### config.mk
export PLATFORM = asap7
export DESIGN_NAME = axil4_monbus_stats
export DESIGN_NICKNAME = d
export VERILOG_FILES = /design/src/rtl/monitor_pkg.sv /design/src/rtl/monbus_stats_fifo.sv /design/src/rtl/axil4_monbus_stats.sv
export SDC_FILE = /design/constraint.sdc
export NUM_CORES = 1
export LEC_CHECK = 0
export BUFFER_PORTS_ARGS = -buffer_cell BUFx4_ASAP7_75t_R
export CORE_MARGIN = 1
export CORE_UTILIZATION = 54
export CORNER = TC
export DETAILED_ROUTE_END_ITERATION = 10
export PLACE_DENSITY = 0.76
export SLEW_MARGIN = 20
export SYNTH_ARGS = -nofsm -noshare
export SYNTH_HDL_FRONTEND = slang
export SYNTH_SLANG_ARGS = --single-unit
### constraint.sdc
# times in ps, capacitances in fF
create_clock -name aclk -period 945 [get_ports aclk]
set_clock_uncertainty 15 [all_clocks]
set_input_delay 189 -clock aclk [delete_from_list [all_inputs] [get_ports aclk]]
set_output_delay 189 -clock aclk [all_outputs]
set_load 0.5 [all_outputs]
### src/rtl/monitor_pkg.sv
// monitor_pkg
// Shared definitions for the monitor-bus statistics block: the 64-bit
// monitor packet type, the location of the packet-type field and the
// packet-type codes produced by the AXIL4 read/write monitors.
package monitor_pkg;

    localparam int PKT_TYPE_MSB = 63;
    localparam int PKT_TYPE_LSB = 60;

    typedef logic [63:0] monbus_pkt_t;

    // Codes 7..15 are legal on the bus but carry no statistics meaning.
    typedef enum logic [3:0] {
        PktTypeError      = 4'd0,
        PktTypeCompletion = 4'd1,
        PktTypeThreshold  = 4'd2,
        PktTypeTimeout    = 4'd3,
        PktTypePerf       = 4'd4,
        PktTypeAddrMatch  = 4'd5,
        PktTypeDebug      = 4'd6
    } pkt_type_e;

    function automatic pkt_type_e pkt_type(input monbus_pkt_t pkt);
        return pkt_type_e'(pkt[PKT_TYPE_MSB:PKT_TYPE_LSB]);
    endfunction

endpackage

### src/rtl/monbus_stats_fifo.sv
// monbus_stats_fifo
// Synchronous packet FIFO with registered occupancy. Output data is read
// straight from the storage array at the read pointer, so a packet written
// into an empty FIFO becomes visible the cycle after the write (no bypass).
//
// Ports:
//   clk, rst        clock, asynchronous active-high reset
//   i_push, i_data  write request and packet
//   i_pop           read request (consumes o_data)
//   o_data          head-of-queue packet, valid while !o_empty
//   o_full/o_empty  occupancy flags
//   o_level         number of stored packets, 0..DEPTH
//
// A push while full is accepted only when a pop happens in the same cycle;
// a pop while empty is ignored.
module monbus_stats_fifo
    import monitor_pkg::*;
#(
    parameter int DEPTH = 4
) (
    input  logic                     clk,
    input  logic                     rst,
    input  logic                     i_push,
    input  monbus_pkt_t              i_data,
    input  logic                     i_pop,
    output monbus_pkt_t              o_data,
    output logic                     o_full,
    output logic                     o_empty,
    output logic [$clog2(DEPTH):0]   o_level
);

    localparam int AW = $clog2(DEPTH);

    monbus_pkt_t r_mem [DEPTH];
    // Pointers carry one extra wrap bit so full and empty are distinguishable.
    logic [AW:0] r_wr_ptr;
    logic [AW:0] r_rd_ptr;

    logic [AW:0] w_level;
    logic        w_do_push;
    logic        w_do_pop;

    assign w_level   = r_wr_ptr - r_rd_ptr;
    assign o_level   = w_level;
    assign o_full    = (w_level == (AW+1)'(DEPTH));
    assign o_empty   = (r_wr_ptr == r_rd_ptr);
    assign o_data    = r_mem[r_rd_ptr[AW-1:0]];

    assign w_do_pop  = i_pop & ~o_empty;
    assign w_do_push = i_push & (~o_full | w_do_pop);

    always_ff @(posedge clk or posedge rst) begin
        if (rst) begin
            r_wr_ptr <= '0;
            r_rd_ptr <= '0;
        end else begin
            if (w_do_push) r_wr_ptr <= r_wr_ptr + 1'b1;
            if (w_do_pop)  r_rd_ptr <= r_rd_ptr + 1'b1;
        end
    end

    // Storage needs no reset: nothing is read until the pointers say so.
    always_ff @(posedge clk) begin
        if (w_do_push) r_mem[r_wr_ptr[AW-1:0]] <= i_data;
    end

endmodule

### src/rtl/axil4_monbus_stats.sv
// axil4_monbus_stats
// Buffers the 64-bit monitor bus from an AXIL4 read/write monitor, forwards
// every packet unchanged and keeps saturating error / transaction / drop
// counters.
//
// Handshake: a transfer happens on a rising aclk edge where valid and ready
// are both high; valid must hold its packet stable until that edge, and ready
// is allowed to depend only on registered state.
//
// Ports:
//   aclk, areset                        clock, asynchronous active-high reset
//   monbus_in_valid/ready/packet        upstream monitor bus
//   monbus_out_valid/ready/packet       downstream monitor-bus fabric
//   cfg_enable                          counters advance only while high
//   cfg_drop_on_full                    1: always ready, drop when full
//   cfg_count_clear                     one-cycle pulse, zeroes counters
//   error_count                         ERROR + TIMEOUT packets accepted
//   transaction_count                   COMPLETION packets accepted
//   dropped_count                       packets discarded while full
//   fifo_level, busy                    occupancy, occupancy != 0
module axil4_monbus_stats
    import monitor_pkg::*;
#(
    parameter int FIFO_DEPTH    = 4,
    parameter int ERR_CNT_WIDTH = 16,
    parameter int TXN_CNT_WIDTH = 32
) (
    input  logic                          aclk,
    input  logic                          areset,
    input  logic                          monbus_in_valid,
    output logic                          monbus_in_ready,
    input  logic [63:0]                   monbus_in_packet,
    output logic                          monbus_out_valid,
    input  logic                          monbus_out_ready,
    output logic [63:0]                   monbus_out_packet,
    input  logic                          cfg_enable,
    input  logic                          cfg_drop_on_full,
    input  logic                          cfg_count_clear,
    output logic [ERR_CNT_WIDTH-1:0]      error_count,
    output logic [TXN_CNT_WIDTH-1:0]      transaction_count,
    output logic [ERR_CNT_WIDTH-1:0]      dropped_count,
    output logic [$clog2(FIFO_DEPTH):0]   fifo_level,
    output logic                          busy
);

    logic        r_ready_en;
    logic        w_full;
    logic        w_empty;
    logic        w_accept;
    logic        w_pop;
    logic        w_drop;
    logic        w_push;
    logic        w_count;
    pkt_type_e   w_type;
    logic        w_is_err;
    logic        w_is_txn;

    logic [ERR_CNT_WIDTH-1:0] r_error_count;
    logic [TXN_CNT_WIDTH-1:0] r_txn_count;
    logic [ERR_CNT_WIDTH-1:0] r_drop_count;

    // Keeps back-pressure ready low during reset and rises the cycle after
    // release, even though the empty FIFO would otherwise report !full.
    always_ff @(posedge aclk or posedge areset) begin
        if (areset) r_ready_en <= 1'b0;
        else        r_ready_en <= 1'b1;
    end

    assign monbus_in_ready  = cfg_drop_on_full ? 1'b1 : (r_ready_en & ~w_full);
    assign monbus_out_valid = ~w_empty;
    assign busy             = ~w_empty;

    assign w_accept = monbus_in_valid & monbus_in_ready;
    assign w_pop    = monbus_out_valid & monbus_out_ready;
    // Full with a concurrent pop still has room for the incoming packet.
    assign w_drop   = w_accept & w_full & ~w_pop;
    assign w_push   = w_accept & ~w_drop;

    assign w_type   = pkt_type(monbus_in_packet);
    assign w_is_err = (w_type == PktTypeError) || (w_type == PktTypeTimeout);
    assign w_is_txn = (w_type == PktTypeCompletion);
    assign w_count  = w_accept & cfg_enable;

    monbus_stats_fifo #(
        .DEPTH (FIFO_DEPTH)
    ) u_fifo (
        .clk     (aclk),
        .rst     (areset),
        .i_push  (w_push),
        .i_data  (monbus_in_packet),
        .i_pop   (w_pop),
        .o_data  (monbus_out_packet),
        .o_full  (w_full),
        .o_empty (w_empty),
        .o_level (fifo_level)
    );

    // Counters: clear wins over increment; increments stop at all-ones.
    always_ff @(posedge aclk or posedge areset) begin
        if (areset) begin
            r_error_count <= '0;
        end else if (cfg_count_clear) begin
            r_error_count <= '0;
        end else if (w_count && w_is_err && !(&r_error_count)) begin
            r_error_count <= r_error_count + 1'b1;
        end
    end

    always_ff @(posedge aclk or posedge areset) begin
        if (areset) begin
            r_txn_count <= '0;
        end else if (cfg_count_clear) begin
            r_txn_count <= '0;
        end else if (w_count && w_is_txn && !(&r_txn_count)) begin
            r_txn_count <= r_txn_count + 1'b1;
        end
    end

    always_ff @(posedge aclk or posedge areset) begin
        if (areset) begin
            r_drop_count <= '0;
        end else if (cfg_count_clear) begin
            r_drop_count <= '0;
        end else if (w_count && w_drop && !(&r_drop_count)) begin
            r_drop_count <= r_drop_count + 1'b1;
        end
    end

    assign error_count       = r_error_count;
    assign transaction_count = r_txn_count;
    assign dropped_count     = r_drop_count;

endmodule
---- Yosys cells after proc, flatten, opt, wreduce, memory -nomap -nowiden ----
Memories as Yosys holds them, arrays and structs flattened.
Cells that the tools add are included.
operators by class
  add/sub/neg operators ................... 6
  equal/unequal tests ..................... 4
  muxes and demuxes ....................... 9
  bitwise gates (word level) .............. 14
  reduce and logical (&&, ||, !) cells .... 17
operators by type and width
  kind                     number
  $mux W16                 4
  $mux W32                 2
  $add A16 B1 Y16 const B  2
  $add A32 B1 Y32 const B  1
  $reduce_and A16 Y1       2
  $reduce_and A32 Y1       1
  $and A1 B1 Y1            9
  $add A3 B1 Y3 const B    2
  $logic_and A1 B1 Y1      6
  $reduce_bool A2 Y1       3
  $eq A4 B1 Y1 const B     1
  $eq A4 B2 Y1 const B     1
  $logic_not A4 Y1         1
  $not A1 Y1               4
  $eq A3 B3 Y1             1
  $eq A3 B3 Y1 const B     1
  $logic_not A1 Y1         3
  $mux W1                  3
  $sub A3 B3 Y3            1
  $logic_or A1 B1 Y1       1
  $or A1 B1 Y1             1
word-level totals
  flip-flop bits (word level) ............. 71
  memory bits (writable) .................. 256
  logic and storage cells ................. 57
  memories ................................ 1
memory list
  memory        words  width  rd ports  clocked after Yosys merged registers in  write ports  line                     source
  u_fifo.r_mem  4      64     1         0                                        1            monbus_stats_fifo.sv:34  monbus_pkt_t r_mem [DEPTH];

---- Logic depth before layout (Yosys ltp) ----
Gate-level depths: netlist of run 1.
  word-level depth ........................ 13
  mapped depth ............................ 13
  mapped depth without buffers ............ 9

---- By module ----
From an unflattened synthesis of run 1, not the netlist that was laid out.
unflattened totals
  cell total of the unflattened synthesis .. 1921
  area total of the unflattened synthesis .. 239.345 um^2
modules (own cells, without submodules)
  module              instances  cells each  area each (um^2)
  monbus_stats_fifo   1          1545        186.289
  axil4_monbus_stats  1          376         53.057

---- Worst setup path after synthesis of run 1 ----
Ideal clock, no wire load.
  kind .................................... flip-flop to output port
  start ................................... reg u_fifo.r_rd_ptr[0]
  end ..................................... out monbus_in_ready
  arrival time ............................ 290.3 ps
  path slack .............................. 450.7 ps
  stages on the path, launching flop included .. 9
  cell sequence ........................... DFFASRHQNx1 INVx1 BUFx2 BUFx2 NAND2x1 FAx1 XNOR2x2 AO21x2 INVx4
on the way
  word-level cells in the longest chain between the ends .. 5
RTL lines
  element                 line                      source
  start, declared         monbus_stats_fifo.sv:37   logic [AW:0] r_rd_ptr;
  start signal, assigned  monbus_stats_fifo.sv:58   if (w_do_pop) r_rd_ptr <= r_rd_ptr + 1'b1;
  $sub A3 B3 Y3           monbus_stats_fifo.sv:43   assign w_level = r_wr_ptr - r_rd_ptr;
  net fifo_level[2]       axil4_monbus_stats.sv:42  output logic [$clog2(FIFO_DEPTH):0] fifo_level,
  $eq A3 B3 Y1            monbus_stats_fifo.sv:45   assign o_full = (w_level == (AW+1)'(DEPTH));
  $not A1 Y1              axil4_monbus_stats.sv:69  assign monbus_in_ready = cfg_drop_on_full ? 1'b1 : (r_ready_en & ~w_full);
  $and A1 B1 Y1           axil4_monbus_stats.sv:69
  $mux W1                 axil4_monbus_stats.sv:69
  end, declared           axil4_monbus_stats.sv:31  output logic monbus_in_ready,
The timed path passes the listed nets, and every way through them passes these cells.

---- Final worst setup path of run 1 ----
  start ................................... reg u_fifo.r_rd_ptr[1]
  end ..................................... out monbus_out_packet[60]
on the way
  word-level cells in the longest chain between the ends .. 1
RTL lines
  element         line                      source
  $mem_v2 Z4 W64  --
  end, declared   axil4_monbus_stats.sv:35  output logic [63:0] monbus_out_packet,
Every way passes these cells.

==> results of run 1 <==
cells by family after synthesis:
| group | count (synthesis) | share of synthesized area, % |
|---|---|---|
| fa+ha+maj | 1 | 0.0893 |
| other cells | 1 | 0.0191 |
| flops | 327 | 44.4 |
| xor+xnor | 19 | 1.34 |
| buf+inv | 325 | 9.39 |
| compound gates | 522 | 22.3 |
| simple gates | 566 | 22.4 |
synth_stat cells, types with 9 or more instances:
library cell and count:
INVx1_ASAP7_75t_R 209, BUFx2_ASAP7_75t_R 65, AND3x1_ASAP7_75t_R 38, OAI21x1_ASAP7_75t_R 15, DFFASRHQNx1_ASAP7_75t_R 71, OR3x1_ASAP7_75t_R 29
NAND2x1_ASAP7_75t_R 81, OR2x2_ASAP7_75t_R 9, BUFx4f_ASAP7_75t_R 9, BUFx12f_ASAP7_75t_R 14, OR4x1_ASAP7_75t_R 23, BUFx3_ASAP7_75t_R 20
DFFHQNx1_ASAP7_75t_R 256, OA21x2_ASAP7_75t_R 10, AO21x2_ASAP7_75t_R 113, OR5x1_ASAP7_75t_R 9, AND2x2_ASAP7_75t_R 20, NOR2x1_ASAP7_75t_R 339
XNOR2x2_ASAP7_75t_R 17, OA211x2_ASAP7_75t_R 74, AO21x1_ASAP7_75t_R 295
power by group through the flow:
stage / combinational [uW] / clock, uW / sequential [uW]
after CTS: 993 / 334 / 826
after global routing: 1050 / 349 / 835
after detailed placement: 988 / 0 / 837
final: 992 / 329 / 825
after global placement: 978 / 0 / 836
after floorplan: 811 / 0 / 827
final timing paths:
check,to,slack (ps),depth (start not counted)
worst max-delay path,monbus_out_packet[60],175,6
worst min-delay path,transaction_count[23],49,1
worst max register to register,u_fifo.r_mem[0][25],314,10
worst min register to register,transaction_count[23],49,1
max in group asynchronous,transaction_count[25],685,3
min in group asynchronous,error_count[4],94,2
stage by stage:
step	hold slack [ps]	area, sq um	worst slack [ps]
2_1_floorplan	44.2	232	451
3_3_place_gp	47.7	246	331
3_5_place_dp	48.3	246	324
4_1_cts	48.9	256	238
5_1_grt	51.9	257	180
6_report	49.0	257	175
area by class of cell:
cell class                 instances  area [sq um]  area share (%)
timing repair buffer             216          23.2            9.02
tap                              150          4.37            1.70
inverter                         210          9.26            3.61
sequential                       327           102            39.6
clock inverter                     3         0.160          0.0625
tie                               72          3.15            1.23
multi-input combinational       1108           106            41.1
clock buffer                      67          9.59            3.74
per-layer routing:
| layer | GRT usage [%] | vias up |
|---|---|---|
| M3 | 19.5 | 792 |
| M5 | 2.59 | 2 |
| M6 | 0 | 0 |
| M1 | - | 6114 |
| M7 | 0 | - |
| M2 | 23.5 | 8136 |
| M4 | 3.49 | 156 |
worst max-delay path: cells and delay by family (launching register included):
kind            cells  cell delay, ps
flops               1              77
compound gates      2              54
simple gates        1              45
buf+inv             3             160
registers in the layout, summed over array words and instances (netlist names):
name	flops
transaction_count	32
u_fifo.r_wr_ptr	3
dropped_count	16
r_ready_en	1
u_fifo.r_rd_ptr	3
error_count	16
u_fifo.r_mem	256
==> summary.md, run 1 <==
| Metric | Value |
|---|---|
| Slowest Stage Delay on Critical Path | 94 ps |
| Mean area per synthesized cell | about 0.13 sq um |
| Routed length on M2 | 1680 um |
| Pin count of the biggest net entering global routing | 175 |
| Clock Pin Slew Worst Setup and Hold Paths | between 10 and 15 ps |
| Fraction of registers with async set/reset | a little over a fifth |
| RSZ-0062 raised after global routing | false |
| Final Routed Wirelength | 4230 um |
| Timing startpoint of the critical path | u_fifo.r_rd_ptr[1] |
| Count of cells resized by post-cts repair | 0 |
| Cell type contributing the most total cell area after synthesis | DFFHQNx1_ASAP7_75t_R |
| Leading register cell type out of synthesis | DFFHQNx1_ASAP7_75t_R |
| Actual slew at the worst max-slew pin | 254 ps |
| Number of violations of the max-capacitance limit | 0 |
| Overall die area | between 500 and 600 sq um |
| Crit path launch type | flip-flop |
| CTS Buf Count | 40 |
| Global-route usage over all layers | approximately a tenth |
| Fmax | roughly 1.3 GHz |
| Top cells by area in the synthesized netlist | DFFHQNx1_ASAP7_75t_R 33%, NOR2x1_ASAP7_75t_R 13%, DFFASRHQNx1_ASAP7_75t_R 12%, AO21x1_ASAP7_75t_R 11%, AO21x2_ASAP7_75t_R 5.0% |
| Horizontal die dimension | between 20 and 25 um |
| Remaining global-route overflow | 0 |
| Worst Path Max Fanout | roughly 170 |
| Non-filler cells, final | ~2200 |
| Worst path arrival time | approximately 570 ps |
| Worst-path cell chain | BUFx6f -> BUFx10 -> NAND2x1 -> OA211x2 -> AO21x1 -> BUFx4 |
| Total number of placement rows | 75 |
| Slew margin rel. | roughly a fifth |
| Area share of the leading cell type in the synthesized netlist | approximately 33% |
| Number of synthesized register bits | 327 |
| Final setup vio count | 0 |
| Nature of the critical path endpoint | primary output |
| Final-stage net count | around 2000 |
| Sink Count | roughly 330 |
| Chip height | 22.6 um |
| Clock network fraction of design power | 15.4% |
| Number of instances in the synthesized netlist | approximately 1800 |
| Area added between synthesis and finish | 12.3% |
| Startpoint of the most critical register-to-register path | u_fifo.r_rd_ptr[0] |
| Net Switching | 690 uW |
| Total via count after detailed routing | between 15000 and 20000 |
| Count of synthesis-stage warnings from yosys | 1 |
| Number of DRC violations after detailed routing | 0 |
| Worst vdd rail ir drop | between 0.003 and 0.004 V |
| Outcome | finished clean |
| Post-DP HPWL | ~2700 um |
| Violation count after the first detailed-route iteration | ~300 |
| Number of endpoints with negative hold slack in the final report | 0 |
| Post CTS Setup Buffer Count | 0 |
| TritonCTS clock tree | built |
| LEAKAGE | approximately 0.21 uW |
| Util after Layout | around 62% |
| Number of buffers on the longest clock path | 3 |
| Count of placed standard cells including taps | 2081 |
| Routed length on M4 | 425 um |
| Min cycle time layout | between 700 and 800 ps |
| Number of pins exceeding their max-slew limit in the final report | 0 |
| Critical path class | reg -> out |
| Internal cell power | about 1500 uW |
| I/O pin cnt | between 200 and 250 |
| Critical path data required time | about 740 ps |
| Buffer type at the clock tree root | BUFx4_ASAP7_75t_R |
| Fraction of final layout cells with drive strength greater than 1 | about a quarter |
| M3 WL post-DR | roughly 2000 um |
| Std-Cell Core Area | around 420 sq um |
| Share of the clock period used by the worst path | 81.5% |
| Combinational power share | a little under half |
| First-pass GRT wire length | 6820 um |
| Number of detailed-route iterations in the first pass | 4 |
| Antenna-violating nets left | 0 |
| Via count of the first global-routing pass | 14000 |
| Number of H-tree levels | 2 |
| Port Buf Inserts | between 200 and 250 |
| Sequential cell area fraction in the yosys report | about 44% |
| Commonest non-fill, non-tap cells in the layout | 339 x NOR2x1_ASAP7_75t_R, 295 x AO21x1_ASAP7_75t_R, 256 x DFFHQNx1_ASAP7_75t_R, 213 x BUFx4_ASAP7_75t_R, 209 x INVx1_ASAP7_75t_R |
| Starting density of the core | between 50% and 60% |
| Post-layout power | about 2100 uW |
| Worst-Skew Late Latency | about 100 ps |
| Final estimated routing congestion in global placement | around 0.54 |
| Startpoint of the lowest-slack hold path | transaction_count[23] |
| Mapped Area | 229 sq um |
| Number of different library cells in the post-synthesis netlist | 36 |
| Highest signal layer in the routed design | M6 |
| CP max stage cell | BUFx10_ASAP7_75t_R |
| Cts hold-fix bufs | 0 |
| Via density | about 7 |
| Layout filler cell count | between 2000 and 2500 |
| PD cells | between 8000 and 9000 nW/um^2 |
| Average wire length per cell after detail routing | ~2.0 um |
| # diodes | 0 |
| Post-Route Setup TNS | 0 ps |
| Path category of the worst min-delay check | reg -> reg |
| Switching share of power | between 30% and 40% |
| Part of the total power dissipated in sequential elements | 38.4% |
| Most common cell after layout, fill and taps aside | NOR2x1_ASAP7_75t_R |
No activity file was read; power rests on OpenSTA's default activity.
==> run 2: changes to the inputs <==
Settings changed: CORE_UTILIZATION 54 to 53, PLACE_DENSITY 0.76 to 0.78.
Clock period 945 ps to 630 ps, I/O delays scaled along.
==> run 2 against run 1 <==
Clock power is 52% higher; combinational power is 50% higher; critical path type unchanged; hold slack worse by 26 ps; largest cell class unchanged; wire length is 1.7% higher; worst setup slack worse by 130 ps; die area is 1.7% higher; via count is 0.14% lower; core utilization is 1.2 points lower; count of clock-buffer cells in the layout is 2 higher; power is 51% higher.
==> summary.md, run 2 (synthesized netlist as in run 1, its figures left out) <==
| Metric | Value |
|---|---|
| Outcome | finished clean |
| Total via count after detailed routing | 15200 (-0.14%) |
| Count of cells resized by post-cts repair | 0 (unchanged) |
| Final Routed Wirelength | 4310 um (+1.7%) |
| Worst-Skew Late Latency | 101 ps (about the same) |
| Chip height | 22.8 um (+0.85%) |
| Final setup vio count | 0 (unchanged) |
| Via count of the first global-routing pass | 14300 (+1.8%) |
| Startpoint of the most critical register-to-register path | u_fifo.r_wr_ptr[1] |
| Layout filler cell count | 2192 (+1.0%) |
| Cts hold-fix bufs | 0 (unchanged) |
| Post-DP HPWL | 2730 um (+3.1%) |
| Number of pins exceeding their max-slew limit in the final report | 0 (unchanged) |
| Critical path data required time | 489 ps (-252 ps) |
| Starting density of the core | 53.7% (-1.3 points) |
| Clock network fraction of design power | 15.5% (about the same) |
| I/O pin cnt | 205 (unchanged) |
| Combinational power share | 46.1% (about the same) |
| Final design area excluding fillers | 258 sq um (+0.34%) |
| TritonCTS clock tree | built |
| Worst path arrival time | 444 ps (-122 ps) |
| # diodes | 0 (unchanged) |
| Average wire length per cell after detail routing | 1.99 um (+1.3%) |
| Area added between synthesis and finish | 12.7% |
| Horizontal die dimension | 22.8 um (+0.85%) |
| Overall die area | 518 sq um (+1.7%) |
| Pin count of the biggest net entering global routing | 259 (+48%) |
| Post-layout power | 3230 uW (+51%) |
| Commonest non-fill, non-tap cells in the layout | 339 x NOR2x1_ASAP7_75t_R, 295 x AO21x1_ASAP7_75t_R, 256 x DFFHQNx1_ASAP7_75t_R, 209 x BUFx4_ASAP7_75t_R, 208 x INVx1_ASAP7_75t_R |
| Worst reg-to-reg path cell count | 9 (-1) |
| Std-Cell Core Area | 426 sq um (+2.4%) |
| Via density | 7.02 (-0.60%) |
| Remaining global-route overflow | 0 (unchanged) |
| Share of the clock period used by the worst path | between 90% and 100% |
| Antenna-violating nets left | 0 (unchanged) |
| Violation count after the first detailed-route iteration | 298 (-2.3%) |
| Number of DRC violations after detailed routing | 0 (unchanged) |
| Number of H-tree levels | 2 (unchanged) |
| Clock Pin Slew Worst Setup and Hold Paths | 16 ps (about the same) |
| Nature of the critical path endpoint | primary output |
| Fraction of final layout cells with drive strength greater than 1 | 27.1% (+0.34 points) |
| Buffer type at the clock tree root | BUFx4_ASAP7_75t_R |
| Most common cell after layout, fill and taps aside | NOR2x1_ASAP7_75t_R |
| Total number of placement rows | 76 (+1.3%) |
| RSZ-0062 raised after global routing | false |
| First-pass GRT wire length | 6850 um (+0.40%) |
| Endpoint of the worst register-to-register path | u_fifo.r_mem[0][21] |
| Fmax | 1.71 GHz |
| Critical path class | reg -> out |
| Path category of the worst min-delay check | in -> async |
| LEAKAGE | 0.210 uW (+0.23%) |
| Port Buf Inserts | 204 (unchanged) |
| CTS Buf Count | 41 (+2.5%) |
| PD cells | 12500 nW/um^2 (+50%) |
| Dpl cell area | 247 sq um (+0.36%) |
| Actual slew at the worst max-slew pin | 273 ps (+19.9 ps) |
| Post CTS Setup Buffer Count | 0 (unchanged) |
| Worst Path Max Fanout | 258 (+48%) |
| Reg-to-reg slack, setup | 131 ps (-184 ps) |
| Number of flip-flops under the largest register name | 256 (unchanged) |
| Number of endpoints with negative hold slack in the final report | 0 (unchanged) |
| Net Switching | 1040 uW (+51%) |
| Worst vdd rail ir drop | 0.00767 V (+150%) |
| Final-stage net count | 2054 (+0.34%) |
| Hold_ws | 22.6 ps (-26.4 ps) |
| Sink Count | 327 (unchanged) |
| Min cycle time layout | between 500 and 600 ps |
| Slew margin rel. | 14.6% (-6.2 points) |
| Global-route usage over all layers | 9.99% (-0.014 points) |
| Final estimated routing congestion in global placement | 0.540 (+0.45%) |
| Switching share of power | 32.3% (+0.13 points) |
| Post-Route Setup TNS | 0 ps (unchanged) |
| Number of detailed-route iterations in the first pass | 4 (unchanged) |
| Number of buffers on the longest clock path | 3 (unchanged) |
| Crit path launch type | flip-flop |
| Part of the total power dissipated in sequential elements | 38.4% (about the same) |
| Internal cell power | 2190 uW (+50%) |
| Number of violations of the max-capacitance limit | 0 (unchanged) |
run 2: cell types whose count changed in the layout (fill, tap and decap cells not counted):
cell,delta
BUFx3_ASAP7_75t_R,+5
BUFx4_ASAP7_75t_R,-4
BUFx4f_ASAP7_75t_R,+4
BUFx16f_ASAP7_75t_R,+2
BUFx24_ASAP7_75t_R,-2
BUFx10_ASAP7_75t_R,+1
BUFx6f_ASAP7_75t_R,+1
BUFx8_ASAP7_75t_R,+1
INVx1_ASAP7_75t_R,-1
INVx3_ASAP7_75t_R,+1
run 2: worst max-delay path, cell delays in order (launching register included):
cell	delay, ps
DFFASRHQNx1_ASAP7_75t_R	82
BUFx24_ASAP7_75t_R	56
NAND2x1_ASAP7_75t_R	48
OA211x2_ASAP7_75t_R	34
AO21x1_ASAP7_75t_R	20
BUFx4_ASAP7_75t_R	26
run 2: worst max path at each step:
| stage | to | startpoint |
|---|---|---|
| after detailed placement | u_fifo.r_mem[0][21] | u_fifo.r_wr_ptr[1] |
| after global routing | monbus_out_packet[23] | u_fifo.r_rd_ptr[1] |
| after CTS | monbus_out_packet[21] | u_fifo.r_rd_ptr[1] |
| final | monbus_out_packet[51] | u_fifo.r_rd_ptr[1] |
| after global placement | u_fifo.r_mem[0][21] | u_fifo.r_wr_ptr[1] |
| after floorplan | u_fifo.r_mem[0][43] | u_fifo.r_rd_ptr[0] |
run 2: metal layers:
metal / vias to the layer above / wire [um] / track usage [%]
M2: 8088 / 1660 / 23.1
M5: 0 / 173 / 2.76
M6: 0 / 0 / 0
M1: 6129 / - / -
M4: 162 / 484 / 3.74
M7: - / 0 / 0
M3: 800 / 1990 / 19.5
run 2: final cells by class:
cell class | count | area, sq um | share of cell area, %
Timing Repair Buffer | 222 | 23.7 | 9.21
Tap cell | 152 | 4.43 | 1.72
Inverter | 210 | 9.26 | 3.59
Clock buffer | 69 | 9.80 | 3.80
Multi-Input combinational cell | 1108 | 106 | 41.0
Clock inverter | 3 | 0.190 | 0.0736
Sequential cell | 327 | 102 | 39.4
Tie cell | 72 | 3.15 | 1.22
run 2: metrics by stage:
step	cells	utilization (%)	setup WS, ps
2_1_floorplan	1832	-	182
3_3_place_gp	2089	58.1	148
3_5_place_dp	2089	58.1	140
4_1_cts	2161	60.4	87.1
5_1_grt	2163	60.6	46.2
6_report	2163	60.6	45.3
run 2: power by group through the flow:
| stage | sequential [uW] | clock (uW) | combinational [uW] |
|---|---|---|---|
| finish | 1240 | 501 | 1490 |
| global route | 1260 | 529 | 1570 |
| CTS | 1240 | 508 | 1500 |
| detailed placement | 1260 | 0 | 1490 |
| global placement | 1260 | 0 | 1470 |
| floorplan | 1240 | 0 | 1220 |
==> run 3: changes to the inputs <==
Settings changed: CORE_ASPECT_RATIO from default to 1.25, CORE_UTILIZATION 53 to 54, PLACE_DENSITY 0.78 to 0.79, SKIP_LAST_GASP from default to 1, SYNTH_HIERARCHICAL from default to 1, SYNTH_MINIMUM_KEEP_SIZE from default to 0.
==> run 3 against run 2 <==
The run now ends with max-slew violations, negative setup slack unresolved; first-iteration DRC count rose by 64%; combinational power increased by 15%; non-clock buffer count increased by 18; critical path depth up 1; cell area grew 3.8%; sequential share of layout area is 1.4 points lower; area after synthesis grew 4.7%; clock power is 7.4% lower; count of clock-buffer cells in the layout decreased by 42; critical endpoint is now monbus_out_packet[63]; highest routed layer unchanged.
==> summary.md, run 3 <==
| Metric | Value |
|---|---|
| Outcome | finished, violations left |
| Failing checks | max-slew violations, negative setup slack |
| Mapped Area | 239 sq um (+4.7%) |
| Number of H-tree levels | 1 (-1) |
| Most common cell after layout, fill and taps aside | INVx1_ASAP7_75t_R |
| Clock Pin Slew Worst Setup and Hold Paths | 18 ps (+2 ps) |
| Sink Count | 327 (unchanged) |
| Worst path arrival time | 561 ps (+117 ps) |
| CTS Buf Count | 18 (-56%) |
| M3 WL post-DR | 2720 um (+37%) |
| Number of pins exceeding their max-slew limit in the final report | 71 (+71) |
| Sequential cell area fraction in the yosys report | 42.4% (-2.0 points) |
| Fmax | 1.43 GHz (-17%) |
| Area share of the leading cell type in the synthesized netlist | 31.2% (-1.5 points) |
| Worst vdd rail ir drop | 0.00541 V (-30%) |
| Pin count of the biggest net entering global routing | 144 (-44%) |
| Number of violations of the max-capacitance limit | 0 (unchanged) |
| Violation count after the first detailed-route iteration | 488 (+64%) |
| Hold Path Stages | 1 |
| Leading cell type by number of instances after synthesis | INVx1_ASAP7_75t_R |
| Net Switching | 1150 uW (+10%) |
| Critical path class | reg -> out |
| Logic depth of the worst setup path including buffers | 6 (+1) |
| Number of different library cells in the post-synthesis netlist | 37 (+2.8%) |
| Critical path data required time | 489 ps (about the same) |
| Worst Path Max Fanout | 170 (-34%) |
| Top cells by area in the synthesized netlist | DFFHQNx1_ASAP7_75t_R 31%, DFFASRHQNx1_ASAP7_75t_R 11%, OR4x1_ASAP7_75t_R 9.1%, OA21x2_ASAP7_75t_R 8.3%, AO21x1_ASAP7_75t_R 7.1% |
| Final setup vio count | 26 (+26) |
| Worst-path cell chain | BUFx5 -> BUFx16f -> BUFx24 -> OA211x2 -> AO21x1 -> BUFx4 |
| Antenna-violating nets left | 0 (unchanged) |
| Commonest non-fill, non-tap cells in the layout | 333 x INVx1_ASAP7_75t_R, 256 x DFFHQNx1_ASAP7_75t_R, 214 x OR4x1_ASAP7_75t_R, 204 x BUFx4_ASAP7_75t_R, 194 x OA21x2_ASAP7_75t_R |
| I/O pin cnt | 205 (unchanged) |
| Actual slew at the worst max-slew pin | 368 ps (+94.5 ps) |
| Number of flip-flops under the largest register name | 256 (unchanged) |
| Reg-to-reg slack, setup | 34 ps (-96 ps) |
| RSZ-0062 raised after global routing | false |
| Via density | 7.85 (+12%) |
| Mean area per synthesized cell | 0.125 sq um (-4.0%) |
| LEAKAGE | 0.228 uW (+8.7%) |
| Final-stage net count | 2156 (+5.0%) |
| Min cycle time layout | 702 ps (+117 ps) |
| Buffer type at the clock tree root | BUFx8_ASAP7_75t_R |
| Switching share of power | 34.4% (+2.1 points) |
| Worst-case setup margin in the final layout | -71.7 ps (-117 ps) |
| Number of DRC violations after detailed routing | 0 (unchanged) |
| Fraction of final layout cells with drive strength greater than 1 | 29.5% (+2.4 points) |
| Global-route usage over all layers | 11.7% (+1.7 points) |
| Worst-Skew Late Latency | 89 ps (-11 ps) |
| Total number of placement rows | 86 (+13%) |
| Horizontal die dimension | 20.8 um (-8.5%) |
| Slew margin rel. | -15.0% (-30 points) |
| Path category of the worst min-delay check | reg -> reg |
| Number of endpoints with negative hold slack in the final report | 0 (unchanged) |
| Count of synthesis-stage warnings from yosys | 33 (+32) |
| Overall die area | 532 sq um (+2.6%) |
| Top Family by Delay on Critical Path | buffers and inverters |
| PD cells | 12500 nW/um^2 (-0.48%) |
| Number of synthesized register bits | 327 (unchanged) |
| Part of the total power dissipated in sequential elements | 34.7% (-3.7 points) |
| Area added between synthesis and finish | 11.8% |
| Average wire length per cell after detail routing | 2.35 um (+18%) |
| Worst reg-to-reg path cell count | 12 (+3) |
| Post CTS Setup Buffer Count | 0 (unchanged) |
| # diodes | 0 (unchanged) |
| Final Routed Wirelength | 5320 um (+24%) |
| Crit path launch type | flip-flop |
| Slowest Stage Delay on Critical Path | 93 ps (+11 ps) |
| Timing startpoint of the critical path | u_fifo/r_rd_ptr[0] |
| Combinational power share | 51.4% (+5.3 points) |
| First-pass GRT wire length | 8280 um (+21%) |
| Startpoint of the most critical register-to-register path | u_fifo/r_wr_ptr[1] |
| TritonCTS clock tree | built |
| Number of detailed-route iterations in the first pass | 4 (unchanged) |
| Endpoint of the worst register-to-register path | u_fifo/r_mem[2][12] |
| Fraction of registers with async set/reset | 21.7% (unchanged) |
| Non-filler cells, final | 2268 (+4.9%) |
| Share of the clock period used by the worst path | 111% (+19 points) |
| Nature of the critical path endpoint | primary output |
| Post-DP HPWL | 3430 um (+25%) |
| Number of buffers on the longest clock path | 3 (unchanged) |
| CP max stage cell | OA211x2_ASAP7_75t_R |
| Via count of the first global-routing pass | 16400 (+15%) |
| Total via count after detailed routing | 17800 (+17%) |
| Buf+Inv Stages, Crit Path | 4 (+2) |
| Cts hold-fix bufs | 0 (unchanged) |
| Chip height | 25.5 um (+12%) |
| Remaining global-route overflow | 0 (unchanged) |
| Post-layout power | 3340 uW (+3.3%) |
| Cell type contributing the most total cell area after synthesis | DFFHQNx1_ASAP7_75t_R |
| Cell types with the highest counts after synthesis | 335 x INVx1_ASAP7_75t_R, 256 x DFFHQNx1_ASAP7_75t_R, 214 x OR4x1_ASAP7_75t_R, 194 x OA21x2_ASAP7_75t_R, 193 x AO21x1_ASAP7_75t_R |
| Count of placed standard cells including taps | 2235 (+7.0%) |
| Std-Cell Core Area | 436 sq um (+2.5%) |
| Hold_ws | 36.3 ps (+13.7 ps) |
| Number of instances in the synthesized netlist | 1921 (+9.1%) |
| Destination of the critical timing path | monbus_out_packet[63] |
| Clock network fraction of design power | 13.9% (-1.6 points) |
| Starting density of the core | 54.9% (+1.1 points) |
| Port Buf Inserts | 204 (unchanged) |
| Internal cell power | 2190 uW (about the same) |
| Routed length on M2 | 1910 um (+15%) |
| Final estimated routing congestion in global placement | 0.560 (+3.7%) |
| Leading register cell type out of synthesis | DFFHQNx1_ASAP7_75t_R |
| Post-Route Setup TNS | -1151 ps (-1151 ps) |
| Routed length on M4 | 531 um (+9.7%) |
-- run 3: area by class of cell --
type	instances	area, sq um
clock buffers	27	7.14
clock inverters	5	0.714
fillers	2291	169
inverters	336	14.8
multi-input cells	1089	110
flip-flops and latches	327	102
well taps	172	5.02
tie cells	72	3.15
repair buffers	240	25.4
-- run 3: worst min path at each step --
| stage | startpoint | endpoint | slack (ps) |
|---|---|---|---|
| 6_report | u_fifo/r_mem[1][43] | u_fifo/r_mem[1][43] | 36 |
| 5_1_grt | areset | u_fifo/r_rd_ptr[2] | 36 |
| 4_1_cts | areset | u_fifo/r_wr_ptr[2] | 37 |
| 3_5_place_dp | u_fifo/r_mem[1][43] | u_fifo/r_mem[1][43] | 36 |
| 3_3_place_gp | u_fifo/r_mem[1][43] | u_fifo/r_mem[1][43] | 35 |
| 2_1_floorplan | u_fifo/r_mem[1][43] | u_fifo/r_mem[1][43] | 34 |
-- run 3: repair_timing --
action                                  in CTS  in global routing
endpoints found under the setup margin      18                 19
resized for setup                            1                  4
pin swaps                                    0                  0
cloned                                       0                  1
-- run 3: kinds of logic after synthesis --
logic type,share of synthesized area [%]
and+or+nand+nor,22.9
xor gates and xnor gates,2.45
buffers and inverters,11.7
AOI/OAI and AO/OA,20.4
other,0.0365
adders and majority gates,0.0853
DFF,42.4
-- run 3: power groups by stage --
stage / combinational [uW] / clock [uW] / sequential (uW)
2_1_floorplan: 1350 / 0 / 1170
3_3_place_gp: 1670 / 0 / 1180
3_5_place_dp: 1690 / 0 / 1180
4_1_cts: 1700 / 465 / 1160
5_1_grt: 1780 / 481 / 1170
6_report: 1710 / 464 / 1160
-- run 3: per-layer routing --
metal	global-route usage, %	share of wire [%]	up-vias
M7	0	0	-
M6	0	0	0
M5	2.45	2.9	0
M4	2.31	10	117
M3	25.3	51	1209
M2	26.7	36	9710
M1	-	-	6760
-- run 3: metrics by stage --
stage	instance area, sq um	worst slack [ps]	utilization [%]
2_1_floorplan	242	39.3	-
5_1_grt	267	8.73	61.3
3_5_place_dp	259	52.5	59.4
3_3_place_gp	258	66.6	59.2
6_report	267	-71.7	61.3
4_1_cts	267	2.39	61.2
